### config.mk
export PLATFORM = asap7
export DESIGN_NAME = approx_add_err_monitor
export DESIGN_NICKNAME = d
export VERILOG_FILES = /design/src/rtl/approx_mon_pkg.sv /design/src/rtl/approx_err_calc.sv /design/src/rtl/approx_add_err_monitor.sv
export SDC_FILE = /design/constraint.sdc
export NUM_CORES = 1
export LEC_CHECK = 0
export ABC_AREA = 0
export BUFFER_PORTS_ARGS = -buffer_cell BUFx2_ASAP7_75t_R
export CORE_ASPECT_RATIO = 0.8
export CORE_UTILIZATION = 40
export CORNER = WC
export DETAILED_ROUTE_END_ITERATION = 7
export GPL_ROUTABILITY_DRIVEN = 1
export GPL_TIMING_DRIVEN = 0
export SYNTH_ARGS = -nofsm -noshare
export SYNTH_HDL_FRONTEND = slang
export SYNTH_SLANG_ARGS = --single-unit
### constraint.sdc
# times in ps, capacitances in fF
create_clock -name clk -period 1421 [get_ports clk]
set_clock_uncertainty 15 [all_clocks]
set_input_delay 213.15 -clock clk [delete_from_list [all_inputs] [get_ports clk]]
set_output_delay 213.15 -clock clk [all_outputs]
set_load 0.5 [all_outputs]
### src/rtl/approx_mon_pkg.sv
// Shared types and helpers for the approximate-arithmetic error monitors.
package approx_mon_pkg;

  localparam int ERR_W = 10;
  localparam int ABS_W = 9;
  localparam int SQ_W  = 18;

  typedef enum logic [1:0] {
    ACCUM  = 2'd0,
    DRAIN  = 2'd1,
    REPORT = 2'd2
  } mon_state_e;

  function automatic logic signed [ERR_W-1:0] sext8(input logic [7:0] x);
    return {{(ERR_W-8){x[7]}}, x};
  endfunction

  function automatic logic signed [ERR_W-1:0] sext9(input logic [8:0] x);
    return {{(ERR_W-9){x[8]}}, x};
  endfunction

endpackage

### src/rtl/approx_err_calc.sv
// Combinational error arithmetic: exact sum, signed error, magnitude and square.
module approx_err_calc
  import approx_mon_pkg::*;
(
  input  logic [7:0]       i_a,
  input  logic [7:0]       i_b,
  input  logic [8:0]       i_o,
  input  logic [ABS_W-1:0] i_sq_abs,
  output logic [ABS_W-1:0] o_abs,
  output logic [SQ_W-1:0]  o_sq
);

  logic signed [ERR_W-1:0] w_exact;
  logic signed [ERR_W-1:0] w_err;

  assign w_exact = sext8(i_a) + sext8(i_b);
  assign w_err   = sext9(i_o) - w_exact;

  // Negative errors never go below -510, so the magnitude fits in the low 9 bits.
  assign o_abs = w_err[ERR_W-1] ? (~w_err[ABS_W-1:0] + 9'd1) : w_err[ABS_W-1:0];

  assign o_sq = {{(SQ_W-ABS_W){1'b0}}, i_sq_abs} * {{(SQ_W-ABS_W){1'b0}}, i_sq_abs};

endmodule

### src/rtl/approx_add_err_monitor.sv
// Windowed error statistics (MAE/MSE/WCE/EP sums) for an 8-bit approximate adder.
module approx_add_err_monitor
  import approx_mon_pkg::*;
#(
  parameter int LOG2_WIN = 8
) (
  input  logic                      clk,
  input  logic                      rst_n,
  input  logic                      clear,
  input  logic                      in_valid,
  output logic                      in_ready,
  input  logic [7:0]                in_a,
  input  logic [7:0]                in_b,
  input  logic [8:0]                in_o,
  output logic                      res_valid,
  input  logic                      res_ready,
  output logic [ABS_W+LOG2_WIN-1:0] res_sum_abs,
  output logic [SQ_W+LOG2_WIN-1:0]  res_sum_sq,
  output logic [ABS_W-1:0]          res_max_abs,
  output logic [LOG2_WIN:0]         res_err_cnt
);

  mon_state_e                r_state;
  logic [LOG2_WIN-1:0]       r_cnt;
  logic                      r_drain;
  logic                      r_in_ready;
  logic                      r_res_valid;
  logic                      r_vld_p1;
  logic [ABS_W-1:0]          r_abs_p1;
  logic [ABS_W+LOG2_WIN-1:0] r_sum_abs;
  logic [SQ_W+LOG2_WIN-1:0]  r_sum_sq;
  logic [ABS_W-1:0]          r_max_abs;
  logic [LOG2_WIN:0]         r_err_cnt;

  logic [ABS_W-1:0]          w_abs;
  logic [SQ_W-1:0]           w_sq;
  logic                      w_accept;
  logic                      w_final;
  logic                      w_ack;

  approx_err_calc u_calc (
    .i_a      (in_a),
    .i_b      (in_b),
    .i_o      (in_o),
    .i_sq_abs (r_abs_p1),
    .o_abs    (w_abs),
    .o_sq     (w_sq)
  );

  assign w_accept = in_valid && r_in_ready && (r_state == ACCUM);
  assign w_final  = w_accept && (r_cnt == {LOG2_WIN{1'b1}});
  assign w_ack    = r_res_valid && res_ready;

  // Control: window FSM, sample counter, stage-1 valid
  always_ff @(posedge clk or negedge rst_n) begin
    if (!rst_n) begin
      r_state     <= ACCUM;
      r_cnt       <= '0;
      r_drain     <= 1'b0;
      r_in_ready  <= 1'b0;
      r_res_valid <= 1'b0;
      r_vld_p1    <= 1'b0;
    end else if (clear) begin
      r_state     <= ACCUM;
      r_cnt       <= '0;
      r_drain     <= 1'b0;
      r_in_ready  <= 1'b1;
      r_res_valid <= 1'b0;
      r_vld_p1    <= 1'b0;
    end else begin
      r_vld_p1 <= w_accept;
      case (r_state)
        ACCUM: begin
          r_in_ready <= !w_final;
          if (w_accept) r_cnt <= r_cnt + LOG2_WIN'(1);
          if (w_final) begin
            r_state <= DRAIN;
            r_drain <= 1'b0;
          end
        end
        DRAIN: begin
          if (r_drain) begin
            r_state     <= REPORT;
            r_res_valid <= 1'b1;
          end else begin
            r_drain <= 1'b1;
          end
        end
        REPORT: begin
          if (res_ready) begin
            r_state     <= ACCUM;
            r_res_valid <= 1'b0;
            r_in_ready  <= 1'b1;
          end
        end
        default: r_state <= ACCUM;
      endcase
    end
  end

  // Stage 1: register the error magnitude of the accepted sample
  always_ff @(posedge clk) begin
    if (w_accept) r_abs_p1 <= w_abs;
  end

  // Stage 2: window accumulators, which double as the registered result outputs
  always_ff @(posedge clk or negedge rst_n) begin
    if (!rst_n) begin
      r_sum_abs <= '0;
      r_sum_sq  <= '0;
      r_max_abs <= '0;
      r_err_cnt <= '0;
    end else if (clear || w_ack) begin
      r_sum_abs <= '0;
      r_sum_sq  <= '0;
      r_max_abs <= '0;
      r_err_cnt <= '0;
    end else if (r_vld_p1) begin
      r_sum_abs <= r_sum_abs + {{LOG2_WIN{1'b0}}, r_abs_p1};
      r_sum_sq  <= r_sum_sq + {{LOG2_WIN{1'b0}}, w_sq};
      if (r_abs_p1 >= r_max_abs) r_max_abs <= r_abs_p1;
      if (r_abs_p1 != '0) r_err_cnt <= r_err_cnt + (LOG2_WIN+1)'(1);
    end
  end

  assign in_ready    = r_in_ready;
  assign res_valid   = r_res_valid;
  assign res_sum_abs = r_sum_abs;
  assign res_sum_sq  = r_sum_sq;
  assign res_max_abs = r_max_abs;
  assign res_err_cnt = r_err_cnt;

endmodule

==> results of run 1 <==
stage by stage:
stage                     utilization  setup slack [ps]
final                          0.4652             74.15
after global routing           0.4652             13.85
after CTS                      0.4652             75.51
after detailed placement       0.4583             76.43
after global placement         0.4557             85.42
after floorplan                     -             192.3
kinds of logic (layout without fill, tap and decap cells):
group           count (synthesis)  after routing  share of synthesized area
flops                          84             84                     0.2977
buf+inv                       191            300                    0.09659
compound gates                136            136                     0.1462
simple gates                  241            241                     0.2056
other cells                     1             75                  0.0004193
fa+ha+maj                      80             80                     0.1349
xor+xnor                       77             77                     0.1185
cells in the final DEF (no fill, tap or decap), drive strengths merged, types with 35 or more instances in the layout:
cell	n
AO21	46
BUF	152
AND2	44
XNOR2	56
OR3	38
TIEHI	75
DFFASRHQN	75
AND3	43
NAND2	35
FA	49
INV	147
synthesized netlist by cell type:
master / instances / area [um^2]
AND2x2: 44 / 3.849
AND3x1: 43 / 3.762
AND4x1: 6 / 0.6124
AND5x1: 2 / 0.2333
AO21x1: 45 / 3.937
AO21x2: 1 / 0.1021
AO221x1: 3 / 0.4374
AO222x2: 1 / 0.1750
AO31x2: 1 / 0.2333
AO32x1: 1 / 0.1166
AOI21x1: 7 / 0.8165
AOI22x1: 1 / 0.1458
BUFx2: 46 / 3.353
BUFx6f: 3 / 0.4374
DFFASRHQNx1: 75 / 28.43
DFFHQNx1: 9 / 2.624
FAx1: 49 / 10.00
INVx1: 140 / 6.124
INVx3: 1 / 0.07290
INVx4: 1 / 0.08748
MAJx2: 31 / 4.068
NAND2x1: 35 / 3.062
NOR2x1: 31 / 2.712
OA211x2: 19 / 2.216
OA21x2: 21 / 2.143
OA222x2: 3 / 0.5249
OA22x2: 2 / 0.2916
OAI21x1: 14 / 1.633
OAI22x1: 17 / 2.479
OR2x2: 29 / 2.537
OR3x1: 38 / 3.324
OR4x1: 11 / 1.123
OR5x1: 2 / 0.2333
TIEHIx1: 1 / 0.04374
XNOR2x1: 1 / 0.1750
XNOR2x2: 55 / 8.821
XOR2x2: 21 / 3.368
worst max-delay path: cells and delay by family (launching register included):
| family | cells | cell delay, ps |
|---|---|---|
| DFF | 1 | 90 |
| buffers and inverters | 6 | 298 |
| and+or+nand+nor | 3 | 152 |
| AOI/OAI and AO/OA | 5 | 212 |
| adders and majority gates | 6 | 551 |
sequential cells by signal, summed over array words and instances (netlist names):
| register | flops |
|---|---|
| r_abs_p1 | 9 |
| r_state | 2 |
| res_err_cnt | 9 |
| res_sum_sq | 26 |
| res_sum_abs | 17 |
| res_max_abs | 9 |
| res_valid | 1 |
| r_drain | 1 |
| in_ready | 1 |
| r_vld_p1 | 1 |
| r_cnt | 8 |
layout make-up:
| type | count | area (um^2) |
|---|---|---|
| fill | 1433 | 137.6 |
| multi-input combinational | 534 | 63.13 |
| sequential | 84 | 31.06 |
| timing repair buffer | 93 | 7.305 |
| inverter | 142 | 6.284 |
| buffer | 49 | 3.791 |
| tie | 75 | 3.281 |
| tap | 106 | 3.091 |
| clock buffer | 10 | 0.9914 |
| clock inverter | 6 | 0.7873 |
per-layer routing:
metal	wire length [um]	vias to the layer above	GRT usage
M5	44	0	0.01428
M7	0	-	0
M2	893	4215	0.2023
M1	-	2776	-
M6	0	0	0
M3	1022	389	0.1596
M4	209	57	0.02767
how the worst max path moves through the flow:
stage	start	endpoint	slack, ps	cells past startpoint
after floorplan	r_abs_p1[4]	res_sum_sq[20]	192	20
after detailed placement	r_abs_p1[6]	res_sum_sq[20]	76	20
after CTS	r_abs_p1[6]	res_sum_sq[20]	76	20
after global routing	r_abs_p1[7]	res_sum_sq[20]	14	21
after global placement	r_abs_p1[6]	res_sum_sq[20]	85	20
final	r_abs_p1[6]	res_sum_sq[20]	74	20
==> metrics.csv, run 1 <==
metric;value;unit
clkSinkCount;84;
rsz0062_at_grt;false;
clk_pin_slew;46;ps
gp_congestion;0.5551;
drive_gt1_frac;0.3907;
synth_area_per_cell;0.1288;um^2
postLayoutCellArea;119.7;um^2
nets;1067;
drtAntennaViolNets;0;
hold_depth;1;
ctsResizeCount;0;
cts-root-buf;BUFx4;
synth_cell_types;37;
min_period_over_period;0.9478;
drt_wl_total;2170;um
drc;0;
routed_via_density;6.767;
clk_path_buf_depth;2;
portBuffers;91;
grt_usage;0.08260;
period_minus_slack;1347;ps
status;complete, no violations;
dp.cells;1083;
synthesis.area;104.3;um^2
timing.rr.start;r_abs_p1[6];
fp.dieW;20.05;um
grt_max_degree;38;
clk_latency;99;ps
drtIter0Drc;179;
die_h;16.44;um
path_common_cell;FAx1;
maxCapViolations;0;
insertedDiodeCount;0;
cp_slowest_cell;FAx1;
htreeDepth;3;
reg2reg_setup_slack;74;ps
r2r.worst_path.cells;20;
path_cells;BUFx2 > BUFx2 > OR2x2 > FAx1 > FAx1 > INVx1 > FAx1 > INVx1 > FAx1 > INVx1 > FAx1 > AND2x2 > MAJx2 > AO21x1 > OA211x2 > OA21x2 > OAI22x1 > BUFx2 > AO21x1 > AND3x1;
core_area;257.3;um^2
pin_count;93;
worstSetupEndpointType;register;
cts_tree;built;
grt_pass1_vias;6802;
worst_pin_slew;197.7;ps
arrival;1403;ps
vias;7437;
cts_hold_buf;0;
max_slew_margin;0.3821;
setup_violations;0;
hpwl;1733;um
grt_overflow_total;0;
hold_end;res_sum_sq[13];
numCtsBuffers;9;
critical_path.max_fanout;10;
place_area;117.9;um^2
dieArea;329.7;um^2
ys_seq_area_frac;0.2977;
min-delay-start;res_sum_sq[13];
yosys_register_bits;84;
drv_slew;0;
required;1478;ps
firstDrtPassIters;4;
cts_setup_buffers;0;
syn2layout_area_growth;14.77;%
stdcell_count;1099;
ys_warn_count;1;
tns;0;ps
routedWlPerCell;1.975;um
num_rows;53;
synthCells;810;
holdWs;66.76;ps
slowest_delay;147;ps
fmax;0.7425;GHz
start_util;0.4053;
r2r_end;res_sum_sq[20];
worstSetupPathType;reg2reg;
grt_pass1_wl;3482;um
hold_viol;0;
hold_path_class;reg2reg;
critPathLaunchType;register;
Power of run 1 is not shown: default switching activity piles up to over one toggle a cycle in this logic, so the estimate is an artifact.
==> inputs of run 2 (changes only) <==
--- a/config.mk
+++ b/config.mk
@@ -13,6 +13,7 @@
 export DETAILED_ROUTE_END_ITERATION = 7
 export GPL_ROUTABILITY_DRIVEN = 1
 export GPL_TIMING_DRIVEN = 0
+export PLACE_DENSITY = 0.65
 export SYNTH_ARGS = -nofsm -noshare
 export SYNTH_HDL_FRONTEND = slang
 export SYNTH_SLANG_ARGS = --single-unit
==> run 2 against run 1 <==
Net effect: sequential share of layout area fell by 0.054 points; critical path depth is the same; register-to-register slack improved by 9 ps; first-iteration DRC count is 23% higher; core utilization is 0.096 points higher; via count shrank 0.51%; final cell count unchanged; worst setup slack better by 8.9 ps; clock-buffer cell count up 1; hold slack improved by 0.38 ps; die area unchanged.
==> metrics.csv, run 2 (synthesized netlist as in run 1, its figures left out) <==
metric;value;unit;change
status;complete, no violations;;unchanged
path_common_cell;FAx1;;unchanged
worstSetupEndpointType;register;;unchanged
worst_pin_slew;204.8;ps;was 197.7 ps
r2r_end;res_sum_sq[20];;unchanged
timing.rr.start;r_abs_p1[6];;unchanged
core_area;257.3;um^2;unchanged
hold_viol;0;;unchanged
mostFrequentLayoutCell;INVx1;;unchanged
drv_slew;0;;unchanged
reg2reg_setup_slack;83;ps;was 74 ps
path_cells;BUFx2 > BUFx2 > OR2x2 > FAx1 > FAx1 > INVx1 > FAx1 > INVx1 > FAx1 > INVx1 > FAx1 > AND2x2 > MAJx2 > AO21x1 > OA211x2 > OA21x2 > OAI22x1 > BUFx2 > AO21x1 > AND3x1;;unchanged
htreeDepth;3;;unchanged
final_cell_mix;140 x INVx1, 136 x BUFx2, 75 x DFFASRHQNx1, 75 x TIEHIx1, 55 x XNOR2x2;;was 140 x INVx1, 137 x BUFx2, 75 x DFFASRHQNx1, 75 x TIEHIx1, 55 x XNOR2x2
slowest_delay;143;ps;was 147 ps
clk_path_buf_depth;2;;unchanged
stdcell_count;1099;;unchanged
hpwl;1725;um;was 1733 um
tns;0;ps;unchanged
rsz0062_at_grt;false;;unchanged
fp.dieW;20.05;um;unchanged
syn2layout_area_growth;15.01;%;was 14.77%
fill_cells;1412;;was 1433
portBuffers;91;;unchanged
post-place-ws;73.95;ps;was 76.43 ps
drc;0;;unchanged
arrival;1393;ps;was 1403 ps
grt_usage;0.08162;;was 0.08260
cts_tree;built;;unchanged
drt_wl_total;2141;um;was 2170 um
drtAntennaViolNets;0;;unchanged
start_util;0.4053;;unchanged
ctsResizeCount;0;;unchanged
insertedDiodeCount;0;;unchanged
grt_pass1_vias;6882;;was 6802
grt_overflow_total;0;;unchanged
clkSinkCount;84;;unchanged
min_period_over_period;0.9415;;was 0.9478
pin_count;93;;unchanged
gp_congestion;0.5530;;was 0.5551
grt_max_degree;35;;was 38
dieArea;329.7;um^2;unchanged
endpoint;res_sum_sq[20];;unchanged
critPathLaunchType;register;;unchanged
period_minus_slack;1338;ps;was 1347 ps
clk_pin_slew;42;ps;was 46 ps
critPathLaunch;r_abs_p1[6];;unchanged
fmax;0.7474;GHz;was 0.7425 GHz
cp_slowest_cell;FAx1;;unchanged
register_area;31.06;um^2;unchanged
numCtsBuffers;9;;unchanged
clk_latency;97;ps;was 99 ps
nets;1067;;unchanged
setup_violations;0;;unchanged
drive_gt1_frac;0.3907;;unchanged
max_slew_margin;0.3599;;was 0.3821
r2r.worst_path.cells;20;;unchanged
routedWlPerCell;1.948;um;was 1.975 um
dp.cells;1083;;unchanged
firstDrtPassIters;4;;unchanged
num_rows;53;;unchanged
cts-root-buf;BUFx4;;unchanged
multi_input_area;63.13;um^2;unchanged
largest_reg_flops;26;;unchanged
grt_pass1_wl;3461;um;was 3482 um
vias;7399;;was 7437
cts_hold_buf;0;;unchanged
die_h;16.44;um;unchanged
timing.final.ws_setup;83.08;ps;was 74.15 ps
cts_setup_buffers;0;;unchanged
drtIter0Drc;220;;was 179
hold_path_class;reg2reg;;unchanged
worstSetupPathType;reg2reg;;unchanged
routed_via_density;6.732;;was 6.767
critical_path.max_fanout;10;;unchanged
maxCapViolations;0;;unchanged
required;1476;ps;was 1478 ps
run 2: cell count changes in the layout (fill, tap and decap cells not counted):
cell and delta:
BUFx10 +2, BUFx2 -1, INVx3 -1, INVx4 +1
INVx5 -1
run 2: layer usage:
layer  wire [um]  GRT usage  vias up  part of all wire
M7             0          0        -                 0
M6             0          0        0                 0
M5            29    0.01201        0             0.014
M4           216    0.02438       45              0.10
M3           998     0.1583      394              0.47
M2           896     0.2036     4182              0.42
M1             -          -     2778                 -
run 2: critical path, delay by kind of cell, from the launching register on:
| kind | cells | cell delay (ps) |
|---|---|---|
| adders and majority gates | 6 | 543 |
| DFF | 1 | 92 |
| and+or+nand+nor | 3 | 150 |
| buffers and inverters | 6 | 297 |
| AOI/OAI and AO/OA | 5 | 211 |
run 2: cell type report:
| cell class | instances | share of cell area |
|---|---|---|
| flip-flops and latches | 84 | 0.2589 |
| clock buffers | 11 | 0.01106 |
| well taps | 106 | 0.02577 |
| tie cells | 75 | 0.02735 |
| repair buffers | 93 | 0.06089 |
| clock inverters | 5 | 0.005834 |
| multi-input cells | 534 | 0.5263 |
| plain buffers | 49 | 0.03160 |
| inverters | 142 | 0.05238 |
run 2: how the worst min path moves through the flow:
stage	from	to	slack (ps)	depth (start not counted)
2_1_floorplan	res_sum_sq[14]	res_sum_sq[14]	64	1
3_3_place_gp	res_max_abs[1]	res_max_abs[1]	68	1
3_5_place_dp	res_sum_sq[14]	res_sum_sq[14]	68	1
4_1_cts	res_sum_sq[14]	res_sum_sq[14]	68	1
5_1_grt	res_max_abs[0]	res_max_abs[0]	70	1
6_report	res_sum_sq[15]	res_sum_sq[15]	67	1
run 2: metrics by stage:
step                        util  cell area, um^2  hold slack [ps]
after global routing      0.4662            120.0            70.34
final                     0.4662            120.0            67.14
after detailed placement  0.4583            117.9            68.22
after CTS                 0.4662            120.0            67.62
after floorplan                -            107.5            64.38
after global placement    0.4557            117.3            67.69
Power of run 2 is left out for the same reason.
==> inputs of run 3 (changes only) <==
--- a/config.mk
+++ b/config.mk
@@ -7,13 +7,16 @@
 export LEC_CHECK = 0
 export ABC_AREA = 0
 export BUFFER_PORTS_ARGS = -buffer_cell BUFx2_ASAP7_75t_R
+export CELL_PAD_IN_SITES_DETAIL_PLACEMENT = 1
+export CELL_PAD_IN_SITES_GLOBAL_PLACEMENT = 1
 export CORE_ASPECT_RATIO = 0.8
 export CORE_UTILIZATION = 40
 export CORNER = WC
+export CTS_BUF_LIST = BUFx4_ASAP7_75t_R BUFx8_ASAP7_75t_R BUFx16f_ASAP7_75t_R
 export DETAILED_ROUTE_END_ITERATION = 7
 export GPL_ROUTABILITY_DRIVEN = 1
 export GPL_TIMING_DRIVEN = 0
-export PLACE_DENSITY = 0.65
+export PLACE_DENSITY = 0.77
 export SYNTH_ARGS = -nofsm -noshare
 export SYNTH_HDL_FRONTEND = slang
 export SYNTH_SLANG_ARGS = --single-unit
==> run 3 against run 2 <==
Net effect: core utilization stayed put; register-to-register slack worse by 23 ps; via count is 2.5% higher; highest routed layer unchanged; final cell count stayed put.
==> metrics.csv, run 3 (synthesized netlist as in run 1, its figures left out) <==
metric;value;unit;change
drtIter0Drc;186;;was 220
rsz0062_at_grt;false;;unchanged
num_rows;53;;unchanged
clk_latency;97;ps;about the same
mostFrequentLayoutCell;INVx1;;unchanged
clk_path_buf_depth;2;;unchanged
timing.rr.start;r_abs_p1[6];;unchanged
numCtsBuffers;9;;unchanged
path_cells;BUFx2 > BUFx2 > OR2x2 > FAx1 > FAx1 > INVx1 > FAx1 > INVx1 > FAx1 > INVx1 > FAx1 > AND2x2 > MAJx2 > AO21x1 > OA211x2 > OA21x2 > OAI22x1 > BUFx2 > AO21x1 > AND3x1;;unchanged
place_area;117.9;um^2;unchanged
fmax;0.7348;GHz;was 0.7474 GHz
arrival;1416;ps;was 1393 ps
clkSinkCount;84;;unchanged
period_minus_slack;1361;ps;was 1338 ps
clk_pin_slew;42;ps;about the same
hpwl;1835;um;was 1725 um
min_period_over_period;0.9578;;was 0.9415
syn2layout_area_growth;15.01;%;unchanged
core_area;257.3;um^2;unchanged
critPathLaunch;r_abs_p1[6];;unchanged
cts_tree;built;;unchanged
gp_congestion;0.5588;;was 0.5530
slowest_delay;143;ps;about the same
cts_setup_buffers;0;;unchanged
routedWlPerCell;2.059;um;was 1.948 um
hold_viol;0;;unchanged
max_slew_margin;0.3704;;was 0.3599
grt_usage;0.08552;;was 0.08162
fp.dieW;20.05;um;unchanged
tns;0;ps;unchanged
setup_violations;0;;unchanged
largest_reg_flops;26;;unchanged
grt_pass1_wl;3617;um;was 3461 um
critPathLaunchType;register;;unchanged
insertedDiodeCount;0;;unchanged
drv_slew;0;;unchanged
cp_slowest_cell;FAx1;;unchanged
grt_pass1_vias;7160;;was 6882
reg2reg_setup_slack;60;ps;was 83 ps
routed_via_density;6.902;;was 6.732
drt_wl_total;2263;um;was 2141 um
path_buf_inv;6;;unchanged
portBuffers;91;;unchanged
vias;7585;;was 7399
required;1476;ps;about the same
worstSetupEndpointType;register;;unchanged
hold_path_class;reg2reg;;unchanged
nets;1067;;unchanged
worstSetupPathType;reg2reg;;unchanged
drive_gt1_frac;0.3907;;unchanged
path_common_cell;FAx1;;unchanged
min-delay-start;res_max_abs[0];;was res_sum_sq[15]
status;complete, no violations;;unchanged
cts_hold_buf;0;;unchanged
dieArea;329.7;um^2;unchanged
htreeDepth;3;;unchanged
critPathTopFamily;adder cells;;unchanged
ctsResizeCount;0;;unchanged
pin_count;93;;unchanged
start_util;0.4053;;unchanged
maxCapViolations;0;;unchanged
cts-root-buf;BUFx4;;unchanged
final_cell_mix;140 x INVx1, 136 x BUFx2, 75 x DFFASRHQNx1, 75 x TIEHIx1, 55 x XNOR2x2;;unchanged
firstDrtPassIters;4;;unchanged
drc;0;;unchanged
critical_path.max_fanout;10;;unchanged
grt_overflow_total;0;;unchanged
die_h;16.44;um;unchanged
drtAntennaViolNets;0;;unchanged
postLayoutCellArea;120.0;um^2;unchanged
grt_max_degree;37;;was 35
worst_pin_slew;201.5;ps;was 204.8 ps
run 3: changes by cell type in the layout (fill, tap and decap cells not counted), sizes merged:
cell | before | now
INV | 146 | 147
BUF | 153 | 151
CKINVDC | 1 | 2
run 3: stage by stage:
step	setup slack, ps	hold slack [ps]	std cells	util
final	60.03	67.33	1099	0.4662
after global routing	2.459	70.10	1099	0.4662
after CTS	51.31	68.12	1099	0.4662
after detailed placement	53.62	67.34	1083	0.4583
after global placement	81.16	67.60	1081	0.4557
after floorplan	192.3	64.38	884	-
run 3: worst paths after layout:
path | to | cells after the start
max | res_sum_sq[24] | 20
min | res_max_abs[0] | 1
max reg2reg | res_sum_sq[24] | 20
min reg2reg | res_max_abs[0] | 1
max in group asynchronous | res_valid | 3
min in group asynchronous | res_sum_sq[9] | 1
run 3: per-layer routing:
layer / vias up / routed length (um) / GRT usage
M7: - / 0 / 0
M6: 0 / 0 / 0
M5: 0 / 55 / 0.01643
M4: 58 / 204 / 0.02649
M3: 381 / 1060 / 0.1676
M2: 4369 / 943 / 0.2072
M1: 2777 / - / -
run 3: final cells by class:
class	count	area [um^2]
Clock buffer	9	0.9185
Sequential cell	84	31.06
Multi-Input combinational cell	534	63.13
Clock inverter	7	1.108
Tap cell	106	3.091
Timing Repair Buffer	93	7.305
Inverter	142	6.284
Tie cell	75	3.281
Fill cell	1753	137.4
Buffer	49	3.791
Power of run 3 is left out for the same reason.
